<file path="config.mk">
export PLATFORM = asap7
export DESIGN_NAME = leg_solver_seq
export DESIGN_NICKNAME = d
export VERILOG_FILES = /design/src/rtl/leg_solver_pkg.sv /design/src/rtl/leg_solver_seq_isqrt_iter.sv /design/src/rtl/leg_solver_seq.sv
export SDC_FILE = /design/constraint.sdc
export NUM_CORES = 1
export LEC_CHECK = 0
export BUFFER_PORTS_ARGS = -buffer_cell BUFx2_ASAP7_75t_R
export CAP_MARGIN = 5
export CORE_UTILIZATION = 57
export CORNER = TC
export CTS_BUF_LIST = BUFx8_ASAP7_75t_R
export CTS_CLUSTER_DIAMETER = 25
export DETAILED_ROUTE_END_ITERATION = 10
export GPL_ROUTABILITY_DRIVEN = 0
export PLACE_DENSITY = 0.76
export SYNTH_ARGS = -nofsm -noshare
export SYNTH_HDL_FRONTEND = slang
export SYNTH_SLANG_ARGS = --single-unit
</file>
<file path="constraint.sdc">
# times in ps, capacitances in fF
create_clock -name clk -period 1060 [get_ports clk]
set_input_delay 106 -clock clk [delete_from_list [all_inputs] [get_ports clk]]
set_output_delay 106 -clock clk [all_outputs]
set_load 2 [all_outputs]
</file>
<file path="src/rtl/leg_solver_pkg.sv">
// ---------------------------------------------------------------------------
// leg_solver_pkg
// Shared definitions for the leg solver: the FSM state encoding, the default
// operand width and the fixed start-to-done latency.
// ---------------------------------------------------------------------------
package leg_solver_pkg;

  // Default operand/result width; squares and their difference use 2*W bits.
  localparam int W_DEF = 8;

  // Edges from the accepting start edge to the edge that raises done.
  localparam int LAT = 2 * W_DEF + 2;

  // Controller states, in the order a computation walks through them.
  typedef enum logic [2:0] {
    IDLE,
    SQ,
    DIFF,
    ROOT,
    FIN
  } state_t;

endpackage

</file>
<file path="src/rtl/leg_solver_seq_isqrt_iter.sv">
// ---------------------------------------------------------------------------
// isqrt_iter
// Sequential restoring digit-by-digit integer square root. One root bit is
// produced per step, consuming two radicand bits from the MSB end.
//
// Ports:
//   clk       clock
//   rst_n     asynchronous active-low reset
//   load      captures radicand and clears root/remainder/step count
//   step      performs one iteration (ignored once done is set)
//   radicand  2W-bit value whose floor square root is wanted
//   root      W-bit partial/final root
//   done      set by the step that completes the W-th iteration
// ---------------------------------------------------------------------------
module isqrt_iter
  import leg_solver_pkg::*;
#(
  parameter int W = W_DEF
) (
  input  logic           clk,
  input  logic           rst_n,
  input  logic           load,
  input  logic           step,
  input  logic [2*W-1:0] radicand,
  output logic [W-1:0]   root,
  output logic           done
);

  localparam int CW = $clog2(W + 1);

  logic [2*W-1:0] rad;
  logic [W+1:0]   rem;
  logic [CW-1:0]  cnt;
  logic [W+1:0]   rem_sh;
  logic [W+1:0]   trial;

  // The remainder never exceeds 2*root, so shifting it left by two bits and
  // appending the next radicand pair still fits in W+2 bits.
  always_comb begin
    rem_sh = (rem << 2) | (W+2)'(rad[2*W-1 -: 2]);
    trial  = {root, 2'b01};
  end

  always_ff @(posedge clk or negedge rst_n) begin
    if (!rst_n) begin
      rad  <= '0;
      rem  <= '0;
      root <= '0;
      cnt  <= '0;
      done <= 1'b0;
    end else if (load) begin
      rad  <= radicand;
      rem  <= '0;
      root <= '0;
      cnt  <= '0;
      done <= 1'b0;
    end else if (step && !done) begin
      // Keep the trial subtraction only when the remainder stays non-negative.
      if (rem_sh >= trial) begin
        rem  <= rem_sh - trial;
        root <= {root[W-2:0], 1'b1};
      end else begin
        rem  <= rem_sh;
        root <= {root[W-2:0], 1'b0};
      end
      rad  <= rad << 2;
      cnt  <= cnt + 1'b1;
      done <= (cnt == CW'(W - 1));
    end
  end

endmodule

</file>
<file path="src/rtl/leg_solver_seq.sv">
// ---------------------------------------------------------------------------
// leg_solver_seq
// Multicycle inverse of the magnitude unit: y = floor(sqrt(r^2 - x^2)).
// W cycles of parallel shift-add squaring, one difference cycle, W cycles of
// restoring square root, one finish cycle. Latency is 2W+2 enabled edges.
//
// Ports:
//   clk, rst_n  clock and asynchronous active-low reset
//   ena         clock qualifier; when low all state and outputs hold
//   start       request, accepted in IDLE on an enabled edge
//   r_in, x_in  hypotenuse and known leg, latched on acceptance
//   busy        high while a computation is in flight
//   done        one enabled-cycle pulse when y_out/err update
//   y_out       result leg, held until the next done
//   err         set with done when x > r (y_out is then 0)
// ---------------------------------------------------------------------------
module leg_solver_seq
  import leg_solver_pkg::*;
#(
  parameter int W = W_DEF
) (
  input  logic         clk,
  input  logic         rst_n,
  input  logic         ena,
  input  logic         start,
  input  logic [W-1:0] r_in,
  input  logic [W-1:0] x_in,
  output logic         busy,
  output logic         done,
  output logic [W-1:0] y_out,
  output logic         err
);

  localparam int CW = (W > 1) ? $clog2(W) : 1;

  state_t         state;
  logic [W-1:0]   r_reg;
  logic [W-1:0]   x_reg;
  logic [2*W-1:0] r_sq;
  logic [2*W-1:0] x_sq;
  logic [CW-1:0]  bit_cnt;
  logic           err_int;

  logic [2*W-1:0] r_pp;
  logic [2*W-1:0] x_pp;
  logic [2*W-1:0] diff_next;
  logic           sqrt_load;
  logic           sqrt_step;
  logic [W-1:0]   sqrt_root;
  logic           sqrt_done;

  // Partial products for the current multiplier bit (LSB first), and the
  // clamped difference handed to the root unit in the DIFF cycle.
  always_comb begin
    r_pp      = r_reg[bit_cnt] ? ({{W{1'b0}}, r_reg} << bit_cnt) : '0;
    x_pp      = x_reg[bit_cnt] ? ({{W{1'b0}}, x_reg} << bit_cnt) : '0;
    diff_next = (x_reg > r_reg) ? '0 : (r_sq - x_sq);
    sqrt_load = ena && (state == DIFF);
    sqrt_step = ena && (state == ROOT);
  end

  isqrt_iter #(.W(W)) u_isqrt (
    .clk      (clk),
    .rst_n    (rst_n),
    .load     (sqrt_load),
    .step     (sqrt_step),
    .radicand (diff_next),
    .root     (sqrt_root),
    .done     (sqrt_done)
  );

  // Controller and squaring datapath. Everything advances only on enabled
  // edges, so a pending done pulse simply stretches while ena is low.
  always_ff @(posedge clk or negedge rst_n) begin
    if (!rst_n) begin
      state   <= IDLE;
      r_reg   <= '0;
      x_reg   <= '0;
      r_sq    <= '0;
      x_sq    <= '0;
      bit_cnt <= '0;
      err_int <= 1'b0;
      busy    <= 1'b0;
      done    <= 1'b0;
      y_out   <= '0;
      err     <= 1'b0;
    end else if (ena) begin
      done <= 1'b0;
      case (state)
        IDLE: begin
          if (start) begin
            r_reg   <= r_in;
            x_reg   <= x_in;
            r_sq    <= '0;
            x_sq    <= '0;
            bit_cnt <= '0;
            busy    <= 1'b1;
            state   <= SQ;
          end
        end
        SQ: begin
          r_sq <= r_sq + r_pp;
          x_sq <= x_sq + x_pp;
          if (bit_cnt == CW'(W - 1)) begin
            bit_cnt <= '0;
            state   <= DIFF;
          end else begin
            bit_cnt <= bit_cnt + 1'b1;
          end
        end
        DIFF: begin
          err_int <= (x_reg > r_reg);
          state   <= ROOT;
        end
        ROOT: begin
          if (bit_cnt == CW'(W - 1)) begin
            bit_cnt <= '0;
            state   <= FIN;
          end else begin
            bit_cnt <= bit_cnt + 1'b1;
          end
        end
        FIN: begin
          y_out <= sqrt_root;
          err   <= err_int;
          done  <= sqrt_done;
          busy  <= 1'b0;
          state <= IDLE;
        end
        default: state <= IDLE;
      endcase
    end
  end

endmodule

</file>
==> run_results.csv, run 1 <==
group,metric,value,unit
floorplan,coreArea,224,µm²
sta,fin_skew,6.29,ps
sta,worstMarginPinSlew,273,ps
global_routing,grt_pass1_wl,3890,µm
synthesis,synth_ff_type,"DFFASRHQNx1",
power,cellPowerDensity,7230,mW/mm²
min_path,min_path_type,"in2async",
cells_and_area,fin_util,0.611,
routing,drtAntennaViolNets,0,
setup_path,crit_fanout,23,
run_status,status,"completed",
sta,relSlewSlack,0.147,
floorplan,start_util,0.582,
clocking,holdBufCountCts,0,
setup_path,regToRegStartpoint,"bit_cnt[0]",
synthesis,ys_ff_latch,103,
routing,wl_m4,229,µm
floorplan,dieHeight,17.1,µm
synthesis,syn_area,130,µm²
placed_design,place_area,134,µm²
clocking,h-tree-depth,3,
setup_path,worst_setup_path_start_kind,"flop",
routing,top_layer,"M5",
clocking,numCtsBuffers,9,
sta,fin_tns_setup,0,ps
power,ir_drop,1.71,mV
routing,wl_m2,996,µm
clocking,cts_tree,"done",
clocking,postCtsSetupRepairBufs,0,
clocking,cts.reportedPaths.clkPinSlew,23,ps
setup_path,critPathArrivalTime,690,ps
setup_path,crit_type,"reg2reg",
routing,drc,0,
floorplan,die_w,17.1,µm
sta,drv_slew,0,
sta,fin_crit_sh,0.613,
setup_path,startpoint,"bit_cnt[0]",
setup_path,reg2reg_slack,410,ps
setup_path,cp-end-kind,"flop",
routing,vias_per_cell,7.78,
global_routing,grt_pass1_vias,7739,
routing,wl,2450,µm
sta,hold_slack,56.3,ps
sta,fmax,1.54,GHz
setup_path,cp-endpoint,"r_sq[14]",
placed_design,dpl.cell_count,1158,
power,total_power,0.989,mW
synthesis,yosysWarnings,1,
setup_path,r2r_end,"r_sq[14]",
cells_and_area,diodes,0,
sta,hold_viol_final,0,
placed_design,post-place-ws,416,ps
routing,firstDrtPassIters,4,
floorplan,rows,55,
sta,fin_ws,410,ps
setup_path,rr_worst_depth,14,
cells_and_area,syn_to_final_growth,5.01,%
synthesis,yosysUniqueCellTypes,50,
cells_and_area,drive_gt1_frac,0.328,
synthesis,syn_inst,977,
placed_design,dpl.hpwl,1870,µm
cells_and_area,final_area,137,µm²
synthesis,ys_seq_area_frac,0.300,
sta,rsz0062_at_grt,"false",
power,p_leak,100,nW
clocking,clkSinkCount,103,
global_routing,gr-total-overflow,0,
floorplan,ios,31,
cells_and_area,finalNonFillerCells,1173,
routing,m3_length,1210,µm
placed_design,port_buffers,30,
clocking,clock_latency,59,ps
routing,drt_iter0_drc,263,
clocking,cts_root_buf,"BUFx8",
floorplan,die-area,293,µm²
synthesis,async_flop_share,1.00,
sta,finalCriticalPeriod,650,ps
cells_and_area,fill_cells,1261,
routing,post_drt_wl_per_cell,2.09,µm
setup_path,required,1100,ps
sta,setup_viol,0,
cells_and_area,largestRegisters,"r_sq (16), u_isqrt.rad (16), x_sq (16)",
job,drv_cap,0,
global_routing,grt_max_degree,67,
routing,vias,9127,
clocking,cts_buffer_depth,2,
synthesis,syn_area_per_cell,0.133,µm²
clocking,cts_resized,0,
global_routing,grt_usage,0.0995,
cells_and_area,nets,1085,
## worst min path at each step
stage	from	to	slack, ps	depth (start not counted)
3_5_place_dp	u_isqrt.rad[0]	u_isqrt.rad[0]	58	1
3_3_place_gp	r_sq[1]	r_sq[1]	57	1
6_report	rst_n	r_sq[1]	56	1
5_1_grt	rst_n	x_reg[0]	58	1
2_1_floorplan	u_isqrt.rad[0]	u_isqrt.rad[0]	55	1
4_1_cts	u_isqrt.rad[0]	u_isqrt.rad[0]	57	1
## final cells by class
class                   instances  area, µm²  area share
flip-flops and latches        103       39.0       0.285
inverters                      95       4.21      0.0308
multi-input cells             714       80.9       0.592
well taps                     110       3.21      0.0234
repair buffers                 33       2.46      0.0180
clock inverters                 6      0.860     0.00629
tie cells                     103       4.51      0.0329
clock buffers                   9       1.57      0.0115
## cells in the mapped netlist (21+ instances only)
cell,n,area (µm²)
AND2x2,61,5.34
AND3x1,31,2.71
AO21x1,99,8.66
AO32x1,21,2.45
AOI21x1,25,2.92
BUFx2,44,3.21
DFFASRHQNx1,103,39.0
INVx1,91,3.98
MAJx2,45,5.90
NAND2x1,63,5.51
NOR2x1,39,3.41
OA211x2,21,2.45
OA21x2,47,4.80
OAI21x1,27,3.15
OR3x1,26,2.27
XNOR2x2,55,8.82
## kinds of logic after synthesis
group	share of synthesized area
fa+ha+maj	0.0547
flops	0.300
xor+xnor	0.0978
buf+inv	0.0787
compound gates	0.276
other cells	0.000336
simple gates	0.192
## placed cells by master, fill, tap and decap left out, types with 29 or more instances in the layout
master / instances
AND2x2: 61
NAND2x1: 63
XNOR2x2: 55
DFFASRHQNx1: 103
NOR2x1: 39
INVx1: 91
TIEHIx1: 103
BUFx2: 29
AO21x1: 99
OA21x2: 47
MAJx2: 45
AND3x1: 31
## power by group
group	internal, mW	leakage (nW)	switching [mW]
logic	0.341	80.8	0.331
clock network	0.0328	2.98	0.0446
registers	0.168	16.6	0.0713
total	0.542	100	0.447
## worst max-delay path: stages (launching register included)
cell	delay (ps)
DFFASRHQNx1	137
BUFx3	70
AND2x2	39
AND4x1	42
FAx1	22
INVx1	30
AOI221x1	25
OA33x2	40
AO221x1	29
AO32x1	39
OR4x1	39
OA211x2	37
XOR2x2	37
AND3x1	24
AO21x2	17
## per-layer routing
metal,track usage,vias to the layer above
M1,-,3436
M2,0.256,5166
M3,0.198,503
M4,0.0189,22
M5,0.0128,0
M6,0,0
M7,0,-
Note: power is estimated with default switching activity, not from simulation.
==> inputs of run 2 (changes only) <==
ABC_AREA = 1   (was not set)
clock period = 630 ps   (was 1060 ps; I/O delays follow)
==> run 2 against run 1 <==
  * Total power rose by 94%
  * Flip-flop and latch count did not move
  * Critical path depth did not move
==> run_results.csv, run 2 <==
group,metric,value,unit
run_status,status,"completed",
routing,drtAntennaViolNets,0,
synthesis,yosysMostFrequentCell,"INVx1",
sta,hold_viol_final,0,
power,ir_drop,4.39,mV
clocking,cts_resized,0,
setup_path,regToRegStartpoint,"bit_cnt[0]",
sta,setup_viol,0,
power,combPwrFrac,0.725,
clocking,h-tree-depth,3,
global_routing,gr-total-overflow,0,
setup_path,worst_setup_path_start_kind,"flop",
sta,fmax,1.85,GHz
synthesis,syn_area,141,µm²
cells_and_area,final_common_cell,"INVx1",
setup_path,required,670,ps
clocking,cts_tree,"done",
synthesis,ys_ff_latch,103,
setup_path,crit_type,"reg2reg",
setup_path,rr_worst_depth,14,
global_routing,grt_usage,0.106,
job,drv_cap,0,
placed_design,post-place-ws,95.7,ps
setup_path,reg2reg_slack,91,ps
floorplan,start_util,0.584,
clocking,cts.reportedPaths.clkPinSlew,23,ps
synthesis,syn_inst,1162,
routing,post_drt_wl_per_cell,1.96,µm
synthesis,synth_ff_type,"DFFASRHQNx1",
sta,rsz0062_at_grt,"false",
sta,drv_slew,0,
synthesis,yosysWarnings,1,
floorplan,ios,31,
clocking,clock_latency,60,ps
setup_path,critPathArrivalTime,580,ps
routing,drc,0,
routing,drt_iter0_drc,198,
cells_and_area,fin_util,0.630,
setup_path,crit_fanout,14,
placed_design,dpl.hpwl,2150,µm
synthesis,async_flop_share,1.00,
sta,fin_crit_sh,0.856,
cells_and_area,largestRegisters,"r_sq (16), u_isqrt.rad (16), x_sq (16)",
clocking,holdBufCountCts,0,
floorplan,die_w,17.7,µm
synthesis,synth_top_area_share,0.277,
routing,vias_per_cell,7.08,
global_routing,grt_pass1_vias,9062,
placed_design,port_buffers,30,
clocking,cts_root_buf,"BUFx8",
floorplan,dieHeight,17.7,µm
synthesis,synth_area_leaders,"DFFASRHQNx1 28%, OAI21x1 9.4%, NOR2x1 8.3%",
power,cellPowerDensity,12700,mW/mm²
cells_and_area,fill_cells,1338,
cells_and_area,drive_gt1_frac,0.171,
clocking,numCtsBuffers,9,
power,switching_share,0.530,
setup_path,r2r_end,"x_sq[11]",
min_path,min_path_type,"in2async",
routing,vias,9903,
synthesis,syn_area_per_cell,0.121,µm²
cells_and_area,syn_to_final_growth,7.79,%
synthesis,yosysUniqueCellTypes,39,
power,p_sw,1.02,mW
global_routing,grt_max_degree,104,
synthesis,synthTopCellsByCount,"188 x INVx1, 133 x NOR2x1, 121 x NAND2x1",
power,pwr-share-clk,0.076,
power,p_leak,107,nW
global_routing,grt_pass1_wl,4450,µm
clocking,clkSinkCount,103,
sta,fin_tns_setup,0,ps
synthesis,synth.largest_area_cell,"DFFASRHQNx1",
floorplan,coreArea,241,µm²
sta,relSlewSlack,0.493,
routing,wl,2740,µm
cells_and_area,nets,1305,
clocking,cts_buffer_depth,2,
clocking,postCtsSetupRepairBufs,0,
floorplan,die-area,314,µm²
power,p_int,0.903,mW
power,seqPwrFrac,0.200,
cells_and_area,final_cell_mix,"188 x INVx1, 133 x NOR2x1, 121 x NAND2x1, 114 x OAI21x1",
sta,worstMarginPinSlew,162,ps
sta,fin_skew,6.21,ps
cells_and_area,diodes,0,
setup_path,cp-end-kind,"flop",
sta,finalCriticalPeriod,539,ps
floorplan,rows,57,
sta,fin_ws,90.5,ps
synthesis,ys_seq_area_frac,0.277,
routing,firstDrtPassIters,4,
==> run 2: changes by cell type in the layout (fill, tap and decap cells not counted), moves of 35 or more <==
| cell | previous run | this run |
|---|---|---|
| NAND2x1 | 63 | 121 |
| XNOR2x2 | 55 | 20 |
| INVx1 | 91 | 188 |
| OAI21x1 | 27 | 114 |
| NOR2x1 | 39 | 133 |
| MAJx2 | 45 | 3 |
| AOI21x1 | 25 | 81 |
==> run 2: per-layer routing <==
layer | GRT usage | wire, µm | vias to the layer above
M7 | 0 | 0 | -
M6 | 0 | 0 | 0
M5 | 0.0214 | 54 | 0
M4 | 0.0130 | 192 | 46
M3 | 0.228 | 1450 | 476
M2 | 0.249 | 1040 | 5493
M1 | - | - | 3888
==> run 2: layout make-up <==
| cell class | count | area [µm²] | area share |
|---|---|---|---|
| multi-input combinational | 824 | 89.1 | 0.587 |
| tap | 114 | 3.32 | 0.0219 |
| clock buffer | 9 | 1.57 | 0.0104 |
| clock inverter | 7 | 1.69 | 0.0111 |
| inverter | 193 | 8.53 | 0.0562 |
| timing repair buffer | 45 | 3.98 | 0.0262 |
| sequential | 103 | 39.0 | 0.257 |
| tie | 103 | 4.51 | 0.0297 |
==> run 2: per-stage QoR <==
stage	total power, mW	cells	area, µm²	hold WS (ps)
floorplan	1.66	1264	145	41.8
global route	2.00	1398	152	12.6
finish	1.92	1398	152	11.7
detailed placement	1.78	1381	148	56.5
global placement	1.76	1381	148	56.0
CTS	1.92	1397	151	20.1
==> run 2: kinds of logic after synthesis <==
| kind of cell | count (synthesis) | synth area share |
|---|---|---|
| fa+ha+maj | 9 | 0.0115 |
| compound gates | 354 | 0.282 |
| xor+xnor | 42 | 0.0478 |
| simple gates | 419 | 0.291 |
| flops | 103 | 0.277 |
| other cells | 1 | 0.000311 |
| buf+inv | 234 | 0.0895 |
==> run 2: worst max path at each step <==
stage / start / endpoint / slack [ps] / depth (start not counted)
6_report: bit_cnt[0] / x_sq[11] / 91 / 14
5_1_grt: bit_cnt[0] / x_sq[11] / 70 / 14
4_1_cts: bit_cnt[0] / x_sq[11] / 96 / 14
3_5_place_dp: bit_cnt[0] / x_sq[11] / 96 / 14
3_3_place_gp: bit_cnt[0] / x_sq[11] / 103 / 14
2_1_floorplan: bit_cnt[0] / r_sq[10] / 191 / 14
==> run 2: power groups by stage <==
| stage | clock [mW] | combinational, mW | sequential, mW |
|---|---|---|---|
| after global placement | 0 | 1.38 | 0.387 |
| after detailed placement | 0 | 1.39 | 0.388 |
| final | 0.146 | 1.39 | 0.383 |
| after CTS | 0.147 | 1.39 | 0.383 |
| after floorplan | 0 | 1.31 | 0.355 |
| after global routing | 0.152 | 1.46 | 0.390 |
==> run 2: worst max-delay path, stage by stage (launching register included) <==
cell and delay, ps:
DFFASRHQNx1 123, BUFx3 55, NAND2x1 25, NAND3x1 30
NAND2x2 21, NAND2x2 49, INVx1 38, OAI21x1 31
NAND2x2 21, NOR2x1 26, NAND3x1 19, AOI21x1 21
NOR2x1 17, AND2x2 23, OAI21x1 12
==> inputs of run 3 (changes only) <==
CORE_MARGIN = 3   (was not set)
==> run 3 against run 2 <==
  * Via count up 0.32%
  * Clock skew up 0.11 ps
  * Non-clock buffer count down 4
  * Largest cell class unchanged
  * Largest power group unchanged
==> run_results.csv, run 3 (same netlist as run 2, synthesis figures left out) <==
group,metric,value,unit
run_status,status,"completed",
clocking,numCtsBuffers,9,
cells_and_area,finalNonFillerCells,1394,
floorplan,ios,31,
sta,fin_skew,6.32,ps
clocking,clkSinkCount,103,
global_routing,grt_pass1_wl,4600,µm
cells_and_area,syn_to_final_growth,7.37,%
floorplan,dieHeight,21.7,µm
setup_path,startpoint,"bit_cnt[0]",
floorplan,rows,57,
cells_and_area,nets,1301,
sta,fin_ws,121,ps
floorplan,start_util,0.584,
routing,vias_per_cell,7.13,
clocking,postCtsSetupRepairBufs,0,
job,drv_cap,0,
power,p_leak,106,nW
cells_and_area,diodes,0,
floorplan,die-area,472,µm²
clocking,cts_buffer_depth,2,
sta,drv_slew,0,
sta,hold_slack,20.8,ps
routing,wl_m2,1030,µm
cells_and_area,final_common_cell,"INVx1",
sta,fin_crit_sh,0.808,
sta,relSlewSlack,0.335,
sta,finalCriticalPeriod,509,ps
sta,rsz0062_at_grt,"false",
routing,drtAntennaViolNets,0,
routing,m3_length,1560,µm
clocking,clock_latency,60,ps
setup_path,cp-end-kind,"flop",
cells_and_area,drive_gt1_frac,0.168,
cells_and_area,final_cell_mix,"188 x INVx1, 133 x NOR2x1, 121 x NAND2x1, 114 x OAI21x1",
power,cellPowerDensity,12700,mW/mm²
clocking,cts_resized,0,
setup_path,crit_type,"reg2reg",
floorplan,coreArea,241,µm²
cells_and_area,fill_cells,1316,
clocking,h-tree-depth,3,
setup_path,crit_slowest_cell,"DFFASRHQNx1",
sta,setup_viol,0,
cells_and_area,fin_util,0.627,
sta,fin_tns_setup,0,ps
setup_path,crit_fanout,14,
routing,firstDrtPassIters,4,
placed_design,dpl.hpwl,2290,µm
cells_and_area,final_area,151,µm²
setup_path,worst_setup_path_start_kind,"flop",
global_routing,grt_max_degree,65,
placed_design,dpl.cell_count,1378,
clocking,cts_root_buf,"BUFx8",
sta,worstMarginPinSlew,213,ps
global_routing,grt_pass1_vias,9109,
cells_and_area,seq_area,39.0,µm²
setup_path,regToRegStartpoint,"bit_cnt[0]",
clocking,cts_tree,"done",
global_routing,grt_usage,0.0727,
setup_path,critPathArrivalTime,549,ps
global_routing,gr-total-overflow,0,
setup_path,required,670,ps
cells_and_area,multi_input_area,89.1,µm²
placed_design,post-place-ws,124,ps
routing,wl,2850,µm
setup_path,cp_cell_sequence,"BUFx3 -> NOR2x1 -> INVx1 -> NAND3x1 -> NAND2x2 -> NAND2x2 -> INVx1 -> OAI21x1 -> NAND2x2 -> NOR2x1 -> NAND3x1 -> AOI21x1 -> NOR2x1 -> AND2x2 -> OAI21x1",
routing,drc,0,
clocking,holdBufCountCts,0,
min_path,min-delay-start,"r_in[3]",
sta,fmax,1.96,GHz
min_path,min_path_type,"in2reg",
placed_design,port_buffers,30,
routing,post_drt_wl_per_cell,2.05,µm
cells_and_area,largestRegisters,"r_sq (16), u_isqrt.rad (16), x_sq (16)",
routing,drt_iter0_drc,263,
setup_path,max_stage_delay,88,ps
floorplan,die_w,21.7,µm
routing,wl_m4,211,µm
routing,vias,9935,
power,total_power,1.92,mW
clocking,cts.reportedPaths.clkPinSlew,24,ps
sta,hold_viol_final,0,
power,ir_drop,4.57,mV
placed_design,place_area,148,µm²
run 3: cell types whose count changed in the layout (fill, tap and decap cells not counted), sizes merged:
| cell | previous run | this run |
|---|---|---|
| BUF | 54 | 50 |
| INV | 196 | 195 |
| CKINVDC | 4 | 5 |
run 3: final cells by class:
cell class,count,area share
clock buffer,9,0.0104
inverter,193,0.0564
tie,103,0.0298
clock inverter,7,0.0123
tap,114,0.0220
timing repair buffer,41,0.0213
multi-input combinational,824,0.589
sequential,103,0.258
run 3: layer usage:
layer  track usage  up-vias  part of all wire
M1               -     3880                 -
M4          0.0122       60             0.074
M3           0.162      450              0.55
M6               0        0                 0
M2           0.161     5545              0.36
M5          0.0131        0             0.020
M7               0        -                 0
run 3: final timing paths:
kind	endpoint	slack [ps]	cells past startpoint
max	x_sq[11]	121	15
min	r_reg[3]	21	2
max reg2reg	x_sq[11]	121	15
min reg2reg	r_sq[1]	56	1
max in group asynchronous	err_int	433	2
min in group asynchronous	y_out[3]	29	1
run 3: worst max-delay path: cells and delay by family, from the launching register on:
family	cells	cell delay (ps)
buffers and inverters	3	108
flip-flops	1	88
AND/OR/NAND/NOR	9	226
AO/OA/AOI/OAI	3	64
run 3: where the power goes:
part	total, mW	leakage, nW	switching [mW]	internal (mW)
clock	0.144	3.42	0.0849	0.0590
combinational	1.40	86.2	0.831	0.565
sequential	0.377	16.3	0.102	0.275
